## src/rtl/rv32_pkg.sv

```systemverilog
// Shared RV32 front-end types: word geometry and the fetch-queue entry.
// Address alignment in fetch is controlled by the FETCH_ALIGN_EN macro.
package rv32_pkg;

    localparam int XLEN       = 32;
    localparam int DATA_BYTES = XLEN / 8;

    typedef struct packed {
        logic [XLEN-1:0] pc;
        logic [XLEN-1:0] data;
    } fetch_entry_t;

endpackage

```

## src/rtl/fetch_fifo.sv

```systemverilog
// Two-entry {pc,data} queue between the memory return path and the decoder.
// Flush empties it in one edge; push and pop may coincide.
module fetch_fifo
    import rv32_pkg::*;
(
    input  logic         clk,
    input  logic         rst,
    input  logic         push,
    input  logic         pop,
    input  logic         flush,
    input  fetch_entry_t din,
    output logic [1:0]   count,
    output fetch_entry_t head
);

    fetch_entry_t mem [2];
    logic         rd_ptr;
    logic         wr_ptr;

    always_ff @(posedge clk or posedge rst) begin
        if (rst) begin
            count  <= 2'd0;
            rd_ptr <= 1'b0;
            wr_ptr <= 1'b0;
            mem[0] <= '0;
            mem[1] <= '0;
        end else if (flush) begin
            count  <= 2'd0;
            rd_ptr <= 1'b0;
            wr_ptr <= 1'b0;
        end else begin
            if (push) begin
                mem[wr_ptr] <= din;
                wr_ptr      <= ~wr_ptr;
            end
            if (pop) begin
                rd_ptr <= ~rd_ptr;
            end
            count <= count + {1'b0, push} - {1'b0, pop};
        end
    end

    assign head = mem[rd_ptr];

endmodule

```

## src/rtl/fetch.sv

```systemverilog
// Instruction fetch: PC, one in-flight memory read and a 2-entry output queue.
// Define FETCH_ALIGN_EN to force redirect/reset addresses to word alignment.
module fetch
    import rv32_pkg::*;
#(
    parameter int                    ADDR_WIDTH = 9,
    parameter int                    DATA_WIDTH = 32,
    parameter logic [ADDR_WIDTH-1:0] RESET_ADDR = '0
) (
    input  logic                  clk,
    input  logic                  rst,
    output logic [ADDR_WIDTH-1:0] imem_addr,
    input  logic [DATA_WIDTH-1:0] imem_data,
    input  logic                  redirect,
    input  logic [ADDR_WIDTH-1:0] redirect_addr,
    output logic                  inst_valid,
    input  logic                  inst_ready,
    output logic [DATA_WIDTH-1:0] inst_data,
    output logic [ADDR_WIDTH-1:0] inst_pc
);

`ifdef FETCH_ALIGN_EN
    localparam logic [ADDR_WIDTH-1:0] ALIGN_MASK = ~ADDR_WIDTH'(DATA_BYTES - 1);
`else
    localparam logic [ADDR_WIDTH-1:0] ALIGN_MASK = '1;
`endif
    localparam logic [ADDR_WIDTH-1:0] START_ADDR = RESET_ADDR & ALIGN_MASK;
    localparam logic [ADDR_WIDTH-1:0] STEP       = ADDR_WIDTH'(DATA_BYTES);

    logic [ADDR_WIDTH-1:0] pc;
    logic [ADDR_WIDTH-1:0] inflight_pc;
    logic                  inflight;
    logic [1:0]            count;
    logic [2:0]            occ;
    logic                  pop;
    logic                  push;
    logic                  issue;
    fetch_entry_t          din;
    fetch_entry_t          head;
    logic                  unused_bits;

    assign imem_addr = redirect ? (redirect_addr & ALIGN_MASK) : pc;

    assign inst_valid = (count != 2'd0);
    assign pop        = inst_valid & inst_ready;
    assign push       = inflight & ~redirect;

    // Slots already committed (queued + in flight) after this cycle's pop.
    assign occ   = {1'b0, count} + {2'b0, inflight} - {2'b0, pop};
    assign issue = redirect | (occ < 3'd2);

    always_ff @(posedge clk or posedge rst) begin
        if (rst) begin
            pc          <= START_ADDR;
            inflight    <= 1'b0;
            inflight_pc <= '0;
        end else begin
            inflight <= issue;
            if (issue) begin
                pc          <= imem_addr + STEP;
                inflight_pc <= imem_addr;
            end
        end
    end

    assign din.pc   = XLEN'(inflight_pc);
    assign din.data = XLEN'(imem_data);

    fetch_fifo u_fifo (
        .clk   (clk),
        .rst   (rst),
        .push  (push),
        .pop   (pop),
        .flush (redirect),
        .din   (din),
        .count (count),
        .head  (head)
    );

    assign inst_data   = inst_valid ? head.data[DATA_WIDTH-1:0] : '0;
    assign inst_pc     = inst_valid ? head.pc[ADDR_WIDTH-1:0] : '0;
    assign unused_bits = ^{head.pc, head.data};

endmodule

```

## config.mk

```make
export PLATFORM = ihp-sg13g2
export DESIGN_NAME = fetch
export DESIGN_NICKNAME = d
export VERILOG_FILES = /design/src/rtl/rv32_pkg.sv /design/src/rtl/fetch_fifo.sv /design/src/rtl/fetch.sv
export SDC_FILE = /design/constraint.sdc
export NUM_CORES = 1
export LEC_CHECK = 0
export BUFFER_PORTS_ARGS = -buffer_cell sg13g2_buf_4
export CELL_PAD_IN_SITES_DETAIL_PLACEMENT = 1
export CELL_PAD_IN_SITES_GLOBAL_PLACEMENT = 1
export CORE_AREA = 18 18 153 156
export DETAILED_ROUTE_END_ITERATION = 12
export DIE_AREA = 0 0 171 174
export PLACE_DENSITY_LB_ADDON = 0.1
export SKIP_LAST_GASP = 1
export SLEW_MARGIN = 20
export SYNTH_ARGS = -nofsm -noshare
export SYNTH_HDL_FRONTEND = slang
export SYNTH_SLANG_ARGS = --single-unit
```

## constraint.sdc

```tcl
create_clock -name clk -period 6.4 [get_ports clk]
set_clock_uncertainty 0.1 [all_clocks]
set_input_delay 0.32 -clock clk [delete_from_list [all_inputs] [get_ports clk]]
set_output_delay 0.32 -clock clk [all_outputs]
set_load 0.01 [all_outputs]
```

==> implementation parameters, run 1 <==
Parameter                              Value

Status
  Run status    complete, but fails checks
  Violated checks    max-fanout violations

Detailed routing
  Via density    5.91
  Number of DRC markers after the initial detailed-route iteration    148
  Post-detailed-route DRC marker count    0
  WL/cell    29.0 um
  Antenna Violating Nets Remaining    0
  Highest metal layer used by the detailed router    Metal4
  Metal4 wire len    70 um
  Via count    3266
  Wire length the detailed router placed on Metal2    9060 um
  Total Metal3 wirelength after detailed routing    6920 um
  Detailed-route wire length    16100 um
  TritonRoute pass-1 iters    4

Floorplan
  Core area    18300 um^2
  Overall die height    174 um
  Tap cell count    0
  Total Die Area    29800 um^2
  Number of top-level design ports    96
  Placement Rows    36
  Die X    171 um
  Starting density of the core    0.478

Synthesis
  Area fraction in and, or, nand and nor cells after synthesis    0.108
  Fraction of synthesized cell area in xor and xnor cells    0.0149
  Synth Warn #    1
  Synthesized area divided by synthesized cell count    21.3 um^2
  Syn Nets    455
  Compound-Gate Fraction of Synth Area    0.0569
  FF+latch count, synth    103
  Library cells used by synthesis    22
  Number of standard cells after synthesis    410
  Netlist Area Pre-Place    8740 um^2
  Mux contribution to synthesized area    0.203
  Seq/Total Area, Yosys    0.577
  Main combinational cell family by area after synthesis    multiplexers

CTS
  # H-tree levels    4
  # clock sinks    103
  TritonCTS clock tree    built
  Clock network latency to the later pin of the worst-skew pair    340 ps
  Number of buffers between clock root and the deepest sink    2
  Clock transition time at the flip-flop clock pins of the worst setup and hold paths    40 ps
  Number of CTS-inserted buffers    17
  Clk root buf    sg13g2_buf_4
  Count of buffers added by post-CTS timing repair for setup    0

Layout
  Share of post-route cells with drive strength above 1    0.208
  Post-route cell area    10600 um^2
  Layout overhead on the synthesized area    21.4%
  Number of antenna repair diodes    0
  Final net count    591
  Layout Utilization    0.580
  Filler-free cell count of the finished design    553

Worst setup path
  CP dominant cell by count    sg13g2_buf_1
  Source of the worst register-to-register timing path    inflight
  Category of the worst setup path capture point    output port
  Cell depth of the worst setup path    8
  Register-to-register path setup slack    4770 ps
  End point of the critical path    inst_data[21]
  Type of element launching the critical path    flip-flop
  Launch point of the worst path    u_fifo.rd_ptr
  Largest stage delay on the critical path    250 ps
  Arrival time reported for the critical path endpoint    1710 ps
  Reg2reg path depth    5
  Family with the most delay on the worst path    buffers and inverters
  CP Cell Sequence    buf_1 -> buf_1 -> buf_1 -> buf_1 -> buf_1 -> nand2_1 -> a21oi_1 -> buf_4
  Total buffers and inverters traversed by the critical path    6
  Worst endpoint required time    5980 ps
  Highest net fanout along the worst path    8
  Worst setup path category    flip-flop to output port
  Critical path's slowest cell    sg13g2_dfrbpq_1
  Capturing point of the worst reg2reg path    u_fifo.mem[11]

STA
  Worst slew margin    0.872
  Max-fanout violation count    1
  Setup violations, final    0
  Transition time of the tightest slew-check pin    320 ps
  Final period utilization    0.333
  Aggregate negative setup slack    0 ps
  Shortest period the worst path allows    2130 ps
  Slew Viols, Final    0
  Minimum setup slack in the final design    4270 ps
  Post-Route Hold Slack    66.5 ps
  Setup repair after global routing missed its margin    false
  Number of failing hold endpoints at the final stage    0
  Peak Freq    470 MHz

Global route
  Wire length of the first global-routing pass    25500 um
  Global Route Usage Sum    0.0754
  Pin count of the biggest net entering global routing    17
  Number of antenna violations at the first check in global routing    0
  Remaining global-route overflow    0
  Number of global-route vias before repair    3648

Pwr
  Leak Pwr    509 nW
  Total power of the final layout    1.98 mW
  Peak supply drop    1.88 mV
  Ratio of total power to cell area    186 nW/um^2

Placement
  Detailed-placement wirelength estimate    12700 um
  Total cell area at the placement stage    10200 um^2
  Placed Cells incl. Taps    526
  Count of input and output buffers    95
  Post-placement setup slack    4570 ps
  Routability congestion estimate from global placement    0.507

Run
  Max-cap violations    0

Hold path
  Path class of the lowest-slack min-delay path    input pin to flip-flop
-- worst min path at each step --
stage,end,cells past startpoint,startpoint,slack (ps)
floorplan,pc[6],2,pc[6],160
global placement,u_fifo.mem[34],2,u_fifo.mem[34],170
detailed placement,pc[7],2,pc[7],180
CTS,u_fifo.wr_ptr,2,redirect,10
global route,u_fifo.mem[77],2,imem_data[13],30
finish,u_fifo.mem[31],2,imem_data[31],70
-- layout by cell type, fill, tap and decap left out, drive strengths merged --
| cell type | count |
|---|---|
| mux2 | 98 |
| buf | 161 |
| and2 | 2 |
| nand4 | 2 |
| nor2b | 2 |
| xnor2 | 6 |
| o21ai | 8 |
| nand3 | 2 |
| nand3b | 1 |
| a21o | 2 |
| xor2 | 3 |
| inv | 14 |
| dlygate4sd3 | 1 |
| nand2 | 53 |
| nand2b | 43 |
| nor2 | 6 |
| dfrbpq | 103 |
| a21oi | 44 |
| nor3 | 2 |
-- routing by layer --
| layer | track usage | vias to the layer above |
|---|---|---|
| Metal5 | 0 | - |
| Metal2 | 0.194 | 1490 |
| Metal1 | - | 1754 |
| Metal4 | 0 | 0 |
| Metal3 | 0.115 | 22 |
-- synth_stat cells (all sizes together) --
cell type,number,area (um^2)
dfrbpq,103,5050
mux2,98,1780
nand2,53,385
a21oi,44,399
nand2b,43,396
buf,28,319
o21ai,8,72.6
nor2,6,43.5
xnor2,6,87.1
inv,5,27.2
xor2,3,43.5
a21o,2,25.4
and2,2,18.1
nand3,2,18.1
nand4,2,21.8
nor2b,2,18.1
nor3,2,32.7
nand3b,1,12.7
-- sequential cells by signal, summed over array words and instances, names as in the netlist --
register	count
u_fifo.mem	82
pc	9
inflight_pc	7
u_fifo.count	2
inflight	1
u_fifo.rd_ptr	1
u_fifo.wr_ptr	1
-- cell type report --
cell class | instances | area, um^2
repair buffers | 145 | 1750
flip-flops and latches | 103 | 5050
clock inverters | 9 | 49.0
multi-input cells | 274 | 3350
inverters | 5 | 27.2
clock buffers | 17 | 392
fillers | 1109 | 7670
-- kinds of logic (layout without fill, tap and decap cells) --
family	Yosys count	count (layout)
DFF	103	103
xor gates and xnor gates	9	9
buffers and inverters	33	176
AOI/OAI and AO/OA	54	54
muxes	98	98
and+or+nand+nor	113	113
-- repair_timing --
action,4_1_cts,5_1_grt
hold buffers,0,1
hold endpoints to repair,0,1
resized for setup,0,0
-- worst register-to-register path, stage delays in order, from the launching register on --
cell and delay, ps:
sg13g2_dfrbpq_1 230, sg13g2_nand3b_1 300, sg13g2_buf_1 250, sg13g2_buf_1 220, sg13g2_buf_1 240, sg13g2_mux2_1 180
-- power by group --
| group | internal, mW | switching, mW |
|---|---|---|
| clock | 0.193 | 0.156 |
| sequential | 1.14 | 0.0767 |
| combinational | 0.245 | 0.165 |
| total | 1.58 | 0.399 |
(Power assumes the default switching activity.)
==> run 2: changes to the inputs <==
ABC_AREA = 1   (was not set)
CORE_AREA = 18 18 161 164   (was 18 18 153 156)
DIE_AREA = 0 0 179 182   (was 0 0 171 174)
clock period = 2.15 ns   (was 6.4 ns; I/O delays follow)
==> run 2 against run 1 <==
  * The run ends with negative hold slack, max-fanout violations unresolved
  * Non-clock buffer count rose by 56
  * Worst setup slack got worse by 3800 ps
  * Die area up 9.5%
  * First-iteration DRC count down 4.1%
  * Routed wire length rose by 14%
  * Critical path type unchanged
  * Critical endpoint is now inst_data[20]
  * Highest routed layer unchanged
==> implementation parameters, run 2 <==
Parameter                              Value

Pwr
  Total power of the final layout    6.46 mW
  Peak supply drop    10.8 mV
  Leak Pwr    569 nW
  Ratio of total power to cell area    552 nW/um^2

Detailed routing
  TritonRoute pass-1 iters    4
  Total Metal3 wirelength after detailed routing    7840 um
  WL/cell    24.0 um
  Detailed-route wire length    18300 um
  Metal4 wire len    160 um
  Wire length the detailed router placed on Metal2    10300 um
  Antenna Violating Nets Remaining    0
  Via density    5.57
  Post-detailed-route DRC marker count    0
  Number of DRC markers after the initial detailed-route iteration    142
  Via count    4233

CTS
  Number of CTS-inserted buffers    17
  Clock network latency to the later pin of the worst-skew pair    290 ps
  # H-tree levels    4
  # clock sinks    103
  Clock transition time at the flip-flop clock pins of the worst setup and hold paths    30 ps
  TritonCTS clock tree    built
  Clk root buf    sg13g2_buf_8
  Number of cells upsized or downsized after cts    0
  Number of buffers between clock root and the deepest sink    2

STA
  Peak Freq    582 MHz
  Aggregate negative setup slack    0 ps
  Setup violations, final    0
  Transition time of the tightest slew-check pin    294 ps
  Final period utilization    0.799
  Worst slew margin    0.883
  Max-fanout violation count    1
  Shortest period the worst path allows    1720 ps
  Setup repair after global routing missed its margin    false
  Post-Route Hold Slack    -5.65 ps
  Slew Viols, Final    0
  Number of failing hold endpoints at the final stage    1

Placement
  Count of input and output buffers    95
  Placed Cells incl. Taps    698
  Detailed-placement wirelength estimate    13800 um
  Routability congestion estimate from global placement    0.491
  Total cell area at the placement stage    10300 um^2

Synthesis
  Biggest area contributors in the synthesized netlist    sg13g2_dfrbpq_1 (57%), sg13g2_o21ai_1 (15%), sg13g2_nand2_1 (8.9%)
  Seq/Total Area, Yosys    0.574
  Netlist Area Pre-Place    8800 um^2
  Top cell types by occurrence after synthesis    sg13g2_o21ai_1 (141), sg13g2_nand2_1 (108), sg13g2_dfrbpq_1 (103), sg13g2_inv_1 (98), sg13g2_a21oi_1 (44)
  Syn Nets    616
  Synth area leader    sg13g2_dfrbpq_1
  Count leader, synth    sg13g2_o21ai_1
  Number of standard cells after synthesis    571
  Proportion of netlist area held by the largest area contributor    0.574
  FF+latch count, synth    103
  Synth Warn #    1
  Library cells used by synthesis    21
  Synthesized area divided by synthesized cell count    15.4 um^2
  Top FF cell, synth    sg13g2_dfrbpq_1

Global route
  Global Route Usage Sum    0.0786
  Number of antenna violations at the first check in global routing    0
  Number of global-route vias before repair    4644
  Remaining global-route overflow    0
  Pin count of the biggest net entering global routing    17
  Wire length of the first global-routing pass    29900 um

Layout
  Largest register FFs    82
  Post-route cell area    11700 um^2
  Most frequent cells in the layout    sg13g2_o21ai_1 (141), sg13g2_nand2_1 (108), sg13g2_inv_1 (106), sg13g2_dfrbpq_1 (103), sg13g2_buf_4 (95)
  Layout overhead on the synthesized area    32.9%
  Registers with the highest flip-flop counts    u_fifo.mem (82), pc (9), inflight_pc (7)
  Final net count    798
  Filler-free cell count of the finished design    760
  Share of post-route cells with drive strength above 1    0.161
  Register with the highest flop count    u_fifo.mem
  Commonest non-fill, non-tap cell in the layout    sg13g2_o21ai_1
  Number of antenna repair diodes    0

Worst setup path
  Type of element launching the critical path    flip-flop
  CP Cell Sequence    nor2_1 -> inv_1 -> buf_1 -> buf_1 -> o21ai_1 -> a21oi_1 -> buf_4
  CP dominant cell by count    sg13g2_buf_1
  Highest net fanout along the worst path    8
  Worst setup path category    flip-flop to output port
  Category of the worst setup path capture point    output port
  Critical path's slowest cell    sg13g2_buf_1
  Family with the most delay on the worst path    buffers and inverters
  Largest stage delay on the critical path    240 ps
  Worst endpoint required time    1940 ps
  Arrival time reported for the critical path endpoint    1510 ps
  Total buffers and inverters traversed by the critical path    4

Floorplan
  Die X    179 um
  Core area    20500 um^2
  Starting density of the core    0.430
  Number of top-level design ports    96
  Tap cell count    0
  Total Die Area    32600 um^2
  Overall die height    182 um
  Placement Rows    38

Status
  Violated checks    negative hold slack, max-fanout violations
  Run status    complete, but fails checks

Run
  Max-cap violations    0

Hold path
  Path class of the lowest-slack min-delay path    input pin to asynchronous set/reset pin
==> run 2: final cells by class <==
type,count,area (um^2)
sequential,103,5050
clock buffer,17,749
timing repair buffer,201,2480
multi-input combinational,331,2830
clock inverter,9,49.0
inverter,99,546
fill,1355,8780
==> run 2: final timing paths <==
check                                      from         endpoint  slack, ps  cells after the start
worst max-delay path            u_fifo.count[1]    inst_data[20]        430                      7
worst min-delay path                        rst   u_fifo.mem[77]         -6                      2
worst max register to register         inflight   u_fifo.mem[92]        700                      7
worst min register to register   u_fifo.mem[25]   u_fifo.mem[25]        190                      2
max in group asynchronous                   rst   u_fifo.mem[67]       1370                      5
min in group clk                     inst_ready  u_fifo.count[1]         20                      4
==> run 2: cells by family after synthesis <==
kind of cell              after synthesis  share of synthesized area
AOI/OAI and AO/OA                     186                      0.192
xor gates and xnor gates                1                    0.00165
buffers and inverters                 137                      0.105
DFF                                   103                      0.574
and+or+nand+nor                       144                      0.127
==> run 2: through the flow <==
step	utilization	setup WS, ps
after floorplan	-	834
after global placement	0.503	719
after detailed placement	0.503	699
after CTS	0.571	387
after global routing	0.571	256
final	0.571	433
==> run 2: per-layer routing <==
layer,up-vias,GRT usage,share of wire
Metal1,2262,-,-
Metal2,1938,0.199,0.56
Metal3,33,0.123,0.43
Metal4,0,0,0.0088
Metal5,-,0,0
==> run 2: where the power goes <==
group / internal [mW] / total (mW) / switching, mW
Sequential: 3.38 / 3.56 / 0.185
Combinational: 0.550 / 1.20 / 0.654
Clock: 1.13 / 1.69 / 0.563
Total: 5.05 / 6.46 / 1.40
==> run 2: what timing repair did <==
| action | 4_1_cts | 5_1_grt |
|---|---|---|
| endpoints found under the setup margin | 0 | 0 |
| hold buffers | 36 | 0 |
| setup buffers | 0 | 0 |
| hold endpoints to repair | 69 | 0 |
==> run 3: changes to the inputs <==
clock period = 1.65 ns   (was 2.15 ns; I/O delays follow)
==> run 3 against run 2 <==
  * Clock power increased by 30%
  * Critical path type unchanged
  * Critical endpoint is now inst_data[17]
  * Largest cell class unchanged
  * Core utilization increased by 0.49 points
  * Sequential share of layout area decreased by 0.37 points
  * The flow finishes with violations (max-fanout violations)
  * Register-to-register slack got worse by 310 ps
  * Global-route usage about the same
  * Non-clock buffer count increased by 9
  * Total power increased by 31%
==> implementation parameters, run 3 (synthesis gave the netlist of run 2 again) <==
Parameter                              Value

Status
  Run status    complete, but fails checks
  Violated checks    max-fanout violations

Floorplan
  Core area    20500 um^2
  Overall die height    182 um
  Total Die Area    32600 um^2
  Die X    179 um
  Number of top-level design ports    96
  Placement Rows    38
  Starting density of the core    0.430
  Tap cell count    0

CTS
  TritonCTS clock tree    built
  Number of buffers between clock root and the deepest sink    2
  # clock sinks    103
  Count of buffers added by post-CTS timing repair for setup    0
  Clock network latency to the later pin of the worst-skew pair    290 ps
  Clk root buf    sg13g2_buf_8
  Number of CTS-inserted buffers    17
  Clock transition time at the flip-flop clock pins of the worst setup and hold paths    30 ps
  # H-tree levels    4

STA
  Minimum setup slack in the final design    137 ps
  Worst slew margin    0.879
  Shortest period the worst path allows    1510 ps
  Number of failing hold endpoints at the final stage    0
  Peak Freq    661 MHz
  Final period utilization    0.917
  Setup violations, final    0
  Transition time of the tightest slew-check pin    304 ps
  Max-fanout violation count    1
  Setup repair after global routing missed its margin    false
  Aggregate negative setup slack    0 ps
  Slew Viols, Final    0

Hold path
  Path class of the lowest-slack min-delay path    input pin to flip-flop

Worst setup path
  CP dominant cell by count    sg13g2_buf_4
  Highest net fanout along the worst path    8
  Worst setup path category    flip-flop to output port
  CP Cell Sequence    nor2_1 -> inv_1 -> buf_4 -> buf_2 -> o21ai_1 -> a21oi_1 -> buf_4
  Family with the most delay on the worst path    buffers and inverters
  Total buffers and inverters traversed by the critical path    4
  Type of element launching the critical path    flip-flop
  Worst endpoint required time    1470 ps
  Largest stage delay on the critical path    210 ps
  Category of the worst setup path capture point    output port
  Arrival time reported for the critical path endpoint    1330 ps
  Critical path's slowest cell    sg13g2_dfrbpq_1

Layout
  Commonest non-fill, non-tap cell in the layout    sg13g2_o21ai_1
  Sequential cell area in the final layout    5050 um^2
  Registers with the highest flip-flop counts    u_fifo.mem (82), pc (9), inflight_pc (7)
  Most frequent cells in the layout    sg13g2_o21ai_1 (141), sg13g2_nand2_1 (108), sg13g2_inv_1 (106), sg13g2_dfrbpq_1 (103), sg13g2_buf_4 (98)
  Register with the highest flop count    u_fifo.mem
  Number of antenna repair diodes    0
  Combined area of the multi-input logic cells    2830 um^2
  Share of post-route cells with drive strength above 1    0.172
  Final net count    807
  Largest register FFs    82
  Fill cells    1366
  Layout overhead on the synthesized area    34.1%

Pwr
  Ratio of total power to cell area    715 nW/um^2
  Leak Pwr    557 nW
  Peak supply drop    26.7 mV

Global route
  Global Route Metal4 Usage    0.000541
  Number of antenna violations at the first check in global routing    0
  Remaining global-route overflow    0
  Routing usage on Metal2    0.201
  Pin count of the biggest net entering global routing    17
  Number of global-route vias before repair    4666
  Global Route Usage Sum    0.0790
  Routing usage on Metal3    0.122
  Wire length of the first global-routing pass    30100 um
  Busiest metal layer after global routing    Metal2

Detailed routing
  Detailed-route wire length    18500 um
  Antenna Violating Nets Remaining    0
  Wire length the detailed router placed on Metal2    10500 um
  Via count    4324
  WL/cell    24.1 um
  Metal4 wire len    135 um
  Total Metal3 wirelength after detailed routing    7930 um
  Number of DRC markers after the initial detailed-route iteration    191
  Post-detailed-route DRC marker count    0
  Via density    5.62
  TritonRoute pass-1 iters    6

Placement
  Detailed-placement wirelength estimate    14100 um
  Count of input and output buffers    95
  Routability congestion estimate from global placement    0.489
  Post-placement setup slack    336 ps

Run
  Max-cap violations    0
run 3: cell types whose count changed in the layout (fill, tap and decap cells not counted):
cell,previous run,this run
sg13g2_buf_2,2,9
sg13g2_buf_1,68,67
sg13g2_buf_4,95,98
run 3: power breakdown:
part	switching (mW)	total [mW]	internal, mW
logic	0.858	1.59	0.734
clock network	0.727	2.19	1.47
registers	0.246	4.65	4.40
run 3: area by class of cell:
class	count	area share
flip-flops and latches	103	0.428
multi-input cells	331	0.240
repair buffers	210	0.219
clock buffers	17	0.0635
inverters	99	0.0463
clock inverters	9	0.00415
run 3: repair_timing:
item / in CTS / in global routing
hold buffers: 36 / 0
resized for setup: 0 / 4
endpoints found under the setup margin: 0 / 17
hold endpoints to repair: 70 / 0
run 3: worst paths after layout:
path / start / to / slack, ps / cells past startpoint
worst max-delay path: u_fifo.count[1] / inst_data[17] / 140 / 7
worst min-delay path: redirect_addr[3] / inflight_pc[3] / 20 / 5
worst max register to register: u_fifo.count[0] / pc[2] / 390 / 10
worst min register to register: u_fifo.mem[28] / u_fifo.mem[28] / 190 / 2
max in group asynchronous: rst / u_fifo.mem[26] / 970 / 4
min in group asynchronous: rst / inflight / 140 / 3
run 3: metrics by stage:
stage,utilization,cell area (um^2),power (mW),instances,hold WS (ps)
2_1_floorplan,-,8800,5.49,571,95.1
4_1_cts,0.575,11800,8.50,769,0.425
3_3_place_gp,0.508,10400,6.15,707,167
5_1_grt,0.576,11800,8.85,769,24.2
6_report,0.576,11800,8.43,769,17.7
3_5_place_dp,0.508,10400,6.22,707,169
run 3: worst register-to-register path, delay by kind of cell, from the launching register on:
family / cells / stage delay (ps)
compound gates: 2 / 190
simple gates: 5 / 420
flops: 1 / 190
buf+inv: 3 / 240
run 3: metal layers:
layer | share of wire | vias up
Metal5 | 0.00032 | -
Metal3 | 0.43 | 27
Metal4 | 0.0073 | 2
Metal2 | 0.56 | 2002
Metal1 | - | 2293
